File: config.mk
export PLATFORM = ihp-sg13g2
export DESIGN_NAME = frame_encoder
export DESIGN_NICKNAME = d
export VERILOG_FILES = /design/src/rtl/frame_pkg.sv /design/src/rtl/frame_snapshot.sv /design/src/rtl/frame_encoder.sv
export SDC_FILE = /design/constraint.sdc
export NUM_CORES = 1
export LEC_CHECK = 0
export ABC_AREA = 1
export BUFFER_PORTS_ARGS = -buffer_cell sg13g2_buf_2
export CAP_MARGIN = 30
export CORE_UTILIZATION = 62
export CTS_CLUSTER_SIZE = 4
export DETAILED_ROUTE_END_ITERATION = 16
export PLACE_DENSITY = 0.93
export SLEW_MARGIN = 40
export SYNTH_ARGS = -nofsm -noshare
export SYNTH_HDL_FRONTEND = slang
export SYNTH_HIERARCHICAL = 1
export SYNTH_SLANG_ARGS = --single-unit
File: constraint.sdc
create_clock -name clk -period 2.9 [get_ports clk]
set_clock_uncertainty 0.2 [all_clocks]
set_input_delay 0.58 -clock clk [delete_from_list [all_inputs] [get_ports clk]]
set_output_delay 0.58 -clock clk [all_outputs]
set_load 0.03 [all_outputs]
File: src/rtl/frame_pkg.sv
// rtl/frame_pkg.sv - shared frame constants and state encoding for encoder and decoder
package frame_pkg;

  localparam logic [7:0] STX1_DEFAULT  = 8'hFF;
  localparam logic [7:0] STX2_DEFAULT  = 8'h5A;
  localparam int         FRAME_LEN     = 16;
  localparam int         PAYLOAD_COUNT = 8;

  typedef enum logic [3:0] {
    S_IDLE = 4'd0,
    S_STX1 = 4'd1,
    S_STX2 = 4'd2,
    S_CH1  = 4'd3,
    S_CH2  = 4'd4,
    S_CH3  = 4'd5,
    S_CH4  = 4'd6,
    S_OFF1 = 4'd7,
    S_OFF2 = 4'd8,
    S_OFF3 = 4'd9,
    S_OFF4 = 4'd10,
    S_RSV  = 4'd11
  } state_t;

  // Index of the payload byte that follows the current state (CH1 = 0 ... OFF4 = 7).
  function automatic logic [2:0] payload_sel(input state_t s);
    logic [3:0] d;
    d = s - S_STX2;
    return d[2:0];
  endfunction

endpackage

File: src/rtl/frame_snapshot.sv
// rtl/frame_snapshot.sv - 8x8-bit payload register bank with load and byte select
module frame_snapshot
  import frame_pkg::*;
(
  input  logic                       clk,
  input  logic                       reset,
  input  logic                       load,
  input  logic [8*PAYLOAD_COUNT-1:0] load_data,
  input  logic [2:0]                 sel,
  output logic [7:0]                 data
);

  logic [7:0] bank [PAYLOAD_COUNT];

  always_ff @(posedge clk) begin
    if (reset) begin
      for (int i = 0; i < PAYLOAD_COUNT; i++) bank[i] <= 8'h00;
    end else if (load) begin
      for (int i = 0; i < PAYLOAD_COUNT; i++) bank[i] <= load_data[8*i +: 8];
    end
  end

  assign data = bank[sel];

endmodule

File: src/rtl/frame_encoder.sv
// rtl/frame_encoder.sv - serialises one 16-byte control frame per start into a valid/ready byte stream
module frame_encoder
  import frame_pkg::*;
#(
  parameter logic [7:0] STX1_BYTE = STX1_DEFAULT,
  parameter logic [7:0] STX2_BYTE = STX2_DEFAULT,
  parameter logic [7:0] RSV_BYTE  = 8'h00,
  parameter int         RSV_COUNT = 6
) (
  input  logic       clk,
  input  logic       reset,
  input  logic       start,
  input  logic [7:0] sink_CH1data,
  input  logic [7:0] sink_CH2data,
  input  logic [7:0] sink_CH3data,
  input  logic [7:0] sink_CH4data,
  input  logic [7:0] sink_offset1data,
  input  logic [7:0] sink_offset2data,
  input  logic [7:0] sink_offset3data,
  input  logic [7:0] sink_offset4data,
  input  logic       source_ready,
  output logic       source_data_valid,
  output logic [7:0] source_data,
  output logic       busy,
  output logic       frame_done
);

  localparam logic [3:0] RSV_LAST = 4'(RSV_COUNT - 1);

  state_t     state;
  logic [3:0] rsv_cnt;
  logic [7:0] snap_byte;
  logic       snap_load;
  logic       xfer;

  assign xfer      = source_data_valid && source_ready;
  assign snap_load = (state == S_IDLE) && start;

  frame_snapshot u_snapshot (
    .clk       (clk),
    .reset     (reset),
    .load      (snap_load),
    .load_data ({sink_offset4data, sink_offset3data, sink_offset2data, sink_offset1data,
                 sink_CH4data, sink_CH3data, sink_CH2data, sink_CH1data}),
    .sel       (payload_sel(state)),
    .data      (snap_byte)
  );

  always_ff @(posedge clk) begin
    if (reset) begin
      state             <= S_IDLE;
      source_data_valid <= 1'b0;
      source_data       <= 8'h00;
      busy              <= 1'b0;
      frame_done        <= 1'b0;
      rsv_cnt           <= 4'd0;
    end else begin
      frame_done <= 1'b0;
      case (state)
        S_IDLE: if (start) begin
          state             <= S_STX1;
          source_data       <= STX1_BYTE;
          source_data_valid <= 1'b1;
          busy              <= 1'b1;
        end
        S_STX1: if (xfer) begin
          state       <= S_STX2;
          source_data <= STX2_BYTE;
        end
        // Each transfer loads the byte belonging to the state being entered.
        S_STX2, S_CH1, S_CH2, S_CH3, S_CH4, S_OFF1, S_OFF2, S_OFF3: if (xfer) begin
          state       <= state_t'(state + 4'd1);
          source_data <= snap_byte;
        end
        S_OFF4: if (xfer) begin
          state       <= S_RSV;
          source_data <= RSV_BYTE;
          rsv_cnt     <= 4'd0;
        end
        S_RSV: if (xfer) begin
          if (rsv_cnt == RSV_LAST) begin
            state             <= S_IDLE;
            source_data_valid <= 1'b0;
            source_data       <= 8'h00;
            busy              <= 1'b0;
            frame_done        <= 1'b1;
            rsv_cnt           <= 4'd0;
          end else begin
            rsv_cnt <= rsv_cnt + 4'd1;
          end
        end
        default: begin
          state             <= S_IDLE;
          source_data_valid <= 1'b0;
          source_data       <= 8'h00;
          busy              <= 1'b0;
          rsv_cnt           <= 4'd0;
        end
      endcase
    end
  end

endmodule

# Word-level counts from Yosys, hierarchy flattened
# Memory sizes are Yosys's and may differ from the RTL's.
# Index checks and enable logic that the tools add are counted.
# op_classes
addsub	3
bitwise	12
n_mux	36
reduce_logical	10
n_eq_ne	18
# ops
op	count
two-way mux 8 bit	14
case mux 8 bit (5 select lines)	1
two-way mux 4 bit	9
equality test 4 x 3 -> 1 bit (second input constant)	5
case mux 4 bit (5 select lines)	1
OR reduction 10 bit	2
equality test 4 bit (second input constant)	4
inequality test 2 bit (second input constant)	6
case mux 4 bit (3 select lines)	1
two-way mux 1 bit	9
adder 4 x 1 -> 4 bit (second input constant)	2
equality test 4 x 2 -> 1 bit (second input constant)	2
bitwise OR 1 bit	8
OR reduction 8 bit	1
AND reduction 6 bit	1
equality test 4 x 1 -> 1 bit (second input constant)	1
logical NOT 4 bit	1
inverter 1 bit	4
AND reduction 4 bit	1
case mux 1 bit (3 select lines)	1
AND reduction 3 bit	1
OR reduction 3 bit	1
subtractor 3 x 2 -> 3 bit (second input constant)	1
logical AND 1 bit	2
# word_totals
ramBits	64
inputBits	68
out_inout_bits	11
mem_count	1
ff_bits	18
# mem_list
memory	depth	width	read_ports	rd_ports_with_merged_regs	write_ports	line	text
u_snapshot.bank	8	8	1	0	8	frame_snapshot.sv:13	logic [7:0] bank [PAYLOAD_COUNT];

# Logic depth before layout (Yosys ltp)
# Gate-level depths: netlist of the first run.
# logic_depth
depth_word	6
ltp_mapped	14
ltp_nobuf	11

# By module
# Netlist of the first run, hierarchy kept.
# modules_own_cells
mod	n_inst	cells_per_inst	area_per_inst_um2
frame_snapshot	1	471	6669.7
frame_encoder	1	163	2079.3

# Least setup slack after synthesis of the first run
# OpenSTA, ideal clock, no wires.
# synth_path
kind	input -> register
start	input source_ready
end	register source_data[4]
cell_stages	8
n_path_buf	1
t_arrival_ns	1.231
setup_slack_ns	1.352
cell_sequence	nand2_1 -> nor2b_1 -> nand2_2 -> nand2_2 -> nor2_2 -> buf_8 -> nand2_2 -> nor2b_1
# synth_between
elab_chain_cells	3
# synth_rtl
item	line	text
start: declaration	frame_encoder.sv:21	input logic source_ready,
logical AND 1 bit *	frame_encoder.sv:36	assign xfer = source_data_valid && source_ready;
inequality test 2 bit (no line)	--	
AND reduction 6 bit (no line) *	--	
end signal: assignment	frame_encoder.sv:73	source_data <= snap_byte;
end: declaration	frame_encoder.sv:23	output logic [7:0] source_data,
# Every way passes the cells marked *; elsewhere a longest branch is shown, timed or not.
# A chain may end at the register's enable or synchronous reset.

# Worst setup path after layout of the first run
# layout_path
start	register state[1]
end	register source_data[3]
# layout_between
elab_chain_cells	4
# layout_rtl
item	line	text
start: declaration	frame_encoder.sv:30	state_t state;
start signal: assignment	frame_encoder.sv:72	state <= state_t'(state + 4'd1);
subtractor 3 x 2 -> 3 bit	frame_pkg.sv:27	d = s - S_STX2;
memory (8 x 8 bit)	--	
via snap_byte[3]	frame_encoder.sv:32	logic [7:0] snap_byte;
two-way mux 8 bit	frame_encoder.sv:71	S_STX2, S_CH1, S_CH2, S_CH3, S_CH4, S_OFF1, S_OFF2, S_OFF3: if (xfer) begin
case mux 8 bit (5 select lines)	frame_encoder.sv:59	case (state)
# The timed path passes the listed nets, and every way through them passes these cells. The select of a mux whose other input is x is not followed.

==> results of run 1 <==
## worst max-delay path: stages, from the launching register on
cell and delay [ns]:
dfrbpq_1 0.26, xnor2_1 0.42, buf_1 0.28, buf_1 0.22, nor2_2 0.08, nor2b_1 0.07, nand2_1 0.07, nand2_1 0.05
nand2_1 0.05, nand2_1 0.06, o21ai_1 0.07, nand2_1 0.06, nand2_1 0.06, nor2_2 0.05
## layer usage
layer,wire length [um],share of wire
Metal2,8760,0.54
Metal3,6450,0.40
Metal4,910,0.056
Metal5,0,0
## power groups by stage
stage	Clock (mW)	Sequential [mW]	Combinational [mW]
floorplan	0	1.98	1.21
CTS	0.752	1.96	1.26
global placement	0	1.97	1.20
global route	0.807	1.98	1.43
detailed placement	0	1.98	1.25
finish	0.741	1.96	1.28
## path summary, 6_finish.rpt
path,end,depth (start not counted),slack (ns),from
worst max-delay path,source_data[3],13,0.79,state[1]
worst min-delay path,u_snapshot/bank[1][6],2,0.09,u_snapshot/bank[1][6]
worst max register to register,source_data[3],13,0.79,state[1]
worst min register to register,u_snapshot/bank[1][6],2,0.09,u_snapshot/bank[1][6]
## registers in the layout, indices dropped and copies added, names as in the netlist
name             flops
frame_done           1
busy                 1
state                4
u_snapshot/bank     64
source_data          8
rsv_cnt              4
## metrics by stage
step	area, sq um	cells	hold slack, ns	setup slack (ns)	total power [mW]
after floorplan	9330	714	0.0644	1.35	3.19
after global placement	9540	799	0.0799	0.921	3.17
after detailed placement	9540	799	0.0827	0.858	3.22
after CTS	10000	830	0.0932	0.802	3.98
after global routing	10000	830	0.108	0.665	4.21
final	10000	830	0.0893	0.791	3.98
## synthesized netlist by cell type (2+ instances only)
library cell  count
a21oi_1          15
buf_1             2
buf_16            5
buf_4             2
buf_8            21
dfrbpq_1         82
inv_1           121
inv_2             2
nand2_1         196
nand2_2           4
nand2b_1         13
nand2b_2          4
nand3_1          22
nor2_1           31
nor2_2           19
nor2b_1          11
nor3_1            6
nor4_1            2
o21ai_1          70
tiehi             2
xnor2_1           2
## final cells by class
cell class                 instances  area (sq um)
clock buffer                      17           392
clock inverter                    14          76.2
fill                             655          3830
inverter                         124           691
multi-input combinational        396          3260
sequential                        82          4020
tie                               82           595
timing repair buffer             115           976
## kinds of logic after synthesis
group           after synthesis  synth area share
compound gates               85            0.0881
xor+xnor                      2           0.00332
buf+inv                     154             0.167
flops                        82             0.459
other cells                   2           0.00166
simple gates                309             0.281
==> results.md, run 1 <==
* Outcome: finished with violations
* Failing checks: fanout limit
* Setup TNS at 0 ns
* Vias per inst at 5.09
* Final wirelength at 16.1 mm
* Final worst-path cycle share at 0.727
* Nets at 886
* Synthesis-to-layout area growth at 14.4%
* WS Path Type: reg2reg
* DR vias at 4221
* Leading cell types in the layout, fill and taps excluded: nand2_1 (196), inv_1 (135), dfrbpq_1 (82), tiehi (82), buf_2 (78)
* Worst-path fanout max at 8
* Post-route ant nets at 0
* Crit path capture type: flip-flop
* Pins over their fanout limit at 1
* Top-level I/O count at 79
* H-tree depth at 4
* Slew Limit Headroom at 0.812
* Synth top area cells: dfrbpq_1 (46%), nand2_1 (16%), inv_1 (7.5%)
* Drt pass-1 iters at 7
* Metal4 Usage GRT at 0.00233
* Die Y at 154 um
* Vias in the first global route at 4233
* CP Data Required Time at 2.92 ns
* First-pass GRT wire length at 25.9 mm
* Synth Flop Type: dfrbpq_1
* Final Critical Period at 2.11 ns
* Seq pwr share at 0.492
* Synth Area per Inst at 13.8 sq um
* Hold Fails Final Rpt at 0
* Tapcell count at 0
* Metal2 usage at 0.262
* Layer with the highest usage: Metal2
* Hold buffers post-CTS at 0
* Synthesized flop and latch total at 82
* Final HPWL DP at 13.0 mm
* Clk slew on worst S/H paths at 0.04 ns
* Die width at 154 um
* Logic pwr share at 0.322
* Clk pwr share at 0.186
* Netlist cell types at 23
* Remaining global-route overflow at 0
* WL per Instance at 19.4 um
* Largest net degree at the start of global routing at 17
* CORE AREA at 13800 sq um
* Leak at 295 nW
* Maximum buffer depth of the clock tree at 2
* # DRC at 0
* WP data arrival at 2.13 ns
* Hold crit path type: reg2reg
* Share of cells above drive strength 1 at 0.151
* Post-CTS Resized at 0
* Worst slew pin tran at 0.470 ns
* Startpoint types: flip-flop
* Post-synth top area share at 0.459
* Slew Viols, Final at 0
* GR Metal3 Demand/Resource at 0.135
* Cell-internal power at 2.75 mW
* Synth area leader: dfrbpq_1
* Initial antenna violation count at 0
* # setup viols final at 0
* Pwr/cell area at 398 nW/um^2
* Number of DRC markers in iteration 0 at 284
* Initial Util at 0.632
* FMAX at 474 MHz
* Post-CTS Setup Inserts at 0
* Max-cap violations at 0
* Clk sinks at 82
* Syn Inst Count at 634
* Post-synthesis sequential area ratio at 0.459
* Port bufs at 78
* Final core utilization at 0.723
* CTS tree: built
* Psw at 1.23 mW
* Most common cell after layout, fill and taps aside: nand2_1
* Clock insertion delay at the later pin of the skew report at 0.34 ns
* Final GP Congestion at 0.518
* FP Rows at 31
* Die area at 23700 sq um
* Net Sw Frac at 0.309
* VDD IR max at 6.18 mV
* Synthesis Warnings at 4
* CTS Buf Count at 17
* GRT Overall Usage at 0.0959
* Clock Tree Root: buf_4
* Ant. Diodes at 0
* RSZ-0062 raised after global routing: no
* Synthesized area at 8750 sq um
(Power assumes the default switching activity.)
==> run 2: changes to the inputs <==
- ABC_AREA: 1 -> 0
- CORE_UTILIZATION: 62 -> 51
- PLACE_DENSITY: 0.93 -> 0.84
- clock period: 2.9 -> 1.8 ns (I/O delays scaled with it)
==> run 2 against run 1 <==
Compared with the run above: the flow still finishes with violations (fanout limit); critical path depth shrank 7; utilization decreased by 1.6 points; global-route usage down 0.47 points; power up 19%; synthesized cell count decreased by 32%; sequential cell count did not move; sequential power rose by 40%.
==> results.md, run 2 <==
* Hold crit path type: in2reg
* Slew Limit Headroom at 0.864
* H-tree depth at 4
* RR Startpoint: state[0]
* VDD IR max at 4.81 mV
* Max reg flops at 64
* Final HPWL DP at 12.1 mm
* Die width at 159 um
* Number of cells in the finished layout apart from fillers at 699
* Largest net degree at the start of global routing at 17
* Biggest register: u_snapshot/bank
* Outcome: finished with violations
* FP Rows at 32
* Maximum buffer depth of the clock tree at 2
* Die Y at 159 um
* Clock insertion delay at the later pin of the skew report at 0.34 ns
* Crit path buffers/inverters at 1
* Initial antenna violation count at 0
* Worst-path fanout max at 8
* Clock Tree Root: buf_4
* Remaining global-route overflow at 0
* Pwr/cell area at 450 nW/um^2
* Area post-placement at 9160 sq um
* Final GP Congestion at 0.540
* Hold path cells at 3
* WS Path Type: reg2reg
* Synth top area cells: dfrbpq_1 (51%), a21oi_1 (9.0%), nand2b_1 (7.9%)
* Final worst-path cycle share at 0.943
* Worst-case reg-to-reg path depth at 6
* WL per Instance at 24.5 um
* Most common cell after layout, fill and taps aside: buf_2
* Drt pass-1 iters at 5
* Top delay family on crit path: simple AND/OR/NAND/NOR gates
* Post-CTS Setup Inserts at 0
* Leak at 353 nW
* CORE AREA at 14900 sq um
* Clk sinks at 82
* Hold Fails Final Rpt at 0
* Post-CTS Resized at 0
* Share of cells above drive strength 1 at 0.167
* Vias per inst at 5.60
* Area of the multi-input gates at 3310 sq um
* Synth area leader: dfrbpq_1
* Post-route ant nets at 0
* Synthesis Warnings at 4
* Post-synth top area share at 0.512
* RSZ-0062 raised after global routing: no
* Max stage delay on crit path at 0.31 ns
* Critical-path top delay cell: nor4_2
* Hold endpoint: u_snapshot/bank[2][5]
* Max-cap violations at 0
* Clk slew on worst S/H paths at 0.04 ns
* GRT Overall Usage at 0.0912
* Fillcell total at 643
* Top-level I/O count at 79
* Netlist cell types at 31
* Initial Util at 0.526
* Synth Flop Type: dfrbpq_1
* Synthesized area at 7850 sq um
* Final Critical Period at 1.70 ns
* Startpoint types: flip-flop
* Post-synthesis sequential area ratio at 0.512
* WP data arrival at 1.71 ns
* Top Registers: u_snapshot/bank: 64 flops, source_data: 8 flops
* Setup WS pre-CTS at 0.174 ns
* R2r setup slk at 0.10 ns
* Port bufs at 78
* Vias in the first global route at 3992
* CTS tree: built
* CP Data Required Time at 1.81 ns
* Storage cell area at 4020 sq um
* DR vias at 3917
* Worst slew pin tran at 0.341 ns
* Setup TNS at 0 ns
* Synthesized flop and latch total at 82
* Dpl cells at 611
* Tapcell count at 0
* FMAX at 589 MHz
* Synthesis-to-layout area growth at 34.5%
* First-pass GRT wire length at 26.6 mm
* Reg-to-reg endpoint: source_data[1]
* Setup WS post-layout at 0.102 ns
* Synth Area per Inst at 18.1 sq um
* Pins over their fanout limit at 1
* Top cells by count, synth: dfrbpq_1 (82), a21oi_1 (78), nand2_1 (71)
* Number of DRC markers in iteration 0 at 339
* Failing checks: fanout limit
* Crit path capture type: flip-flop
* Syn Inst Count at 433
* Hold Path Origin: sink_CH3data[5]
* Final wirelength at 17.1 mm
* # DRC at 0
* Ant. Diodes at 0
* Slew Viols, Final at 0
* CTS Buf Count at 17
* Leading cell types in the layout, fill and taps excluded: buf_2 (85), dfrbpq_1 (82), tiehi (82)
* Nets at 755
* Die area at 25300 sq um
* Count leader, synth: dfrbpq_1
* Final non-filler cell area at 10600 sq um
* Crit path cell chain: nor4_2 -> nor3_1 -> a221oi_1 -> buf_1 -> and3_1 -> nor3_2
* # setup viols final at 0
[run 2: where the power goes]
group	internal [mW]	total (mW)	switching, mW
Clock	0.694	1.21	0.516
Combinational	0.430	0.794	0.363
Sequential	2.68	2.75	0.0684
Total	3.80	4.75	0.947
[run 2: per-stage QoR]
stage	total power, mW	hold slack [ns]	util
floorplan	3.26	0.0823	-
global placement	3.44	0.0907	0.614
detailed placement	3.47	0.0961	0.614
CTS	4.73	0.000175	0.702
global route	4.92	-0.000356	0.708
finish	4.75	0.0184	0.708
[run 2: area by class of cell]
| type | instances | share of cell area |
|---|---|---|
| sequential | 82 | 0.380 |
| multi-input combinational | 306 | 0.314 |
| timing repair buffer | 190 | 0.201 |
| tie | 82 | 0.0564 |
| clock buffer | 17 | 0.0371 |
| clock inverter | 14 | 0.00722 |
| inverter | 8 | 0.00412 |
[run 2: how the worst max path moves through the flow]
stage	startpoint	end	slack [ns]	depth (start not counted)
2_1_floorplan	state[1]	source_data[4]	0.16	10
4_1_cts	state[0]	source_data[1]	0.12	6
6_report	state[0]	source_data[1]	0.10	6
3_3_place_gp	state[1]	source_data[7]	0.23	8
3_5_place_dp	state[0]	u_snapshot/bank[5][3]	0.17	7
5_1_grt	state[0]	u_snapshot/bank[5][4]	0.0005	7
[run 2: cells by family (layout without fill, tap and decap cells)]
| family | Yosys count | after routing | synth area share |
|---|---|---|---|
| and+or+nand+nor | 188 | 188 | 0.210 |
| AOI/OAI and AO/OA | 91 | 91 | 0.109 |
| DFF | 82 | 82 | 0.512 |
| buffers and inverters | 43 | 229 | 0.0647 |
| muxes | 26 | 26 | 0.101 |
| other | 2 | 82 | 0.00185 |
| xor gates and xnor gates | 1 | 1 | 0.00185 |
[run 2: tightest hold or removal path: stages]
cell and delay (ns):
buf_2 0.06, nand2_1 0.04, a21oi_1 0.06
[run 2: layer usage]
metal / share of wire / track usage / routed length [um] / vias to the layer above
Metal4: 0.058 / 0.00515 / 994 / 0
Metal2: 0.55 / 0.249 / 9340 / 1758
Metal5: 0 / 0 / 0 / -
Metal3: 0.40 / 0.126 / 6760 / 162
Metal1: - / - / - / 1997
[run 2: repair_timing]
item | 4_1_cts | 5_1_grt
hold buffers | 52 | 5
setup endpoints to repair | 0 | 6
endpoints found under the hold margin | 52 | 5
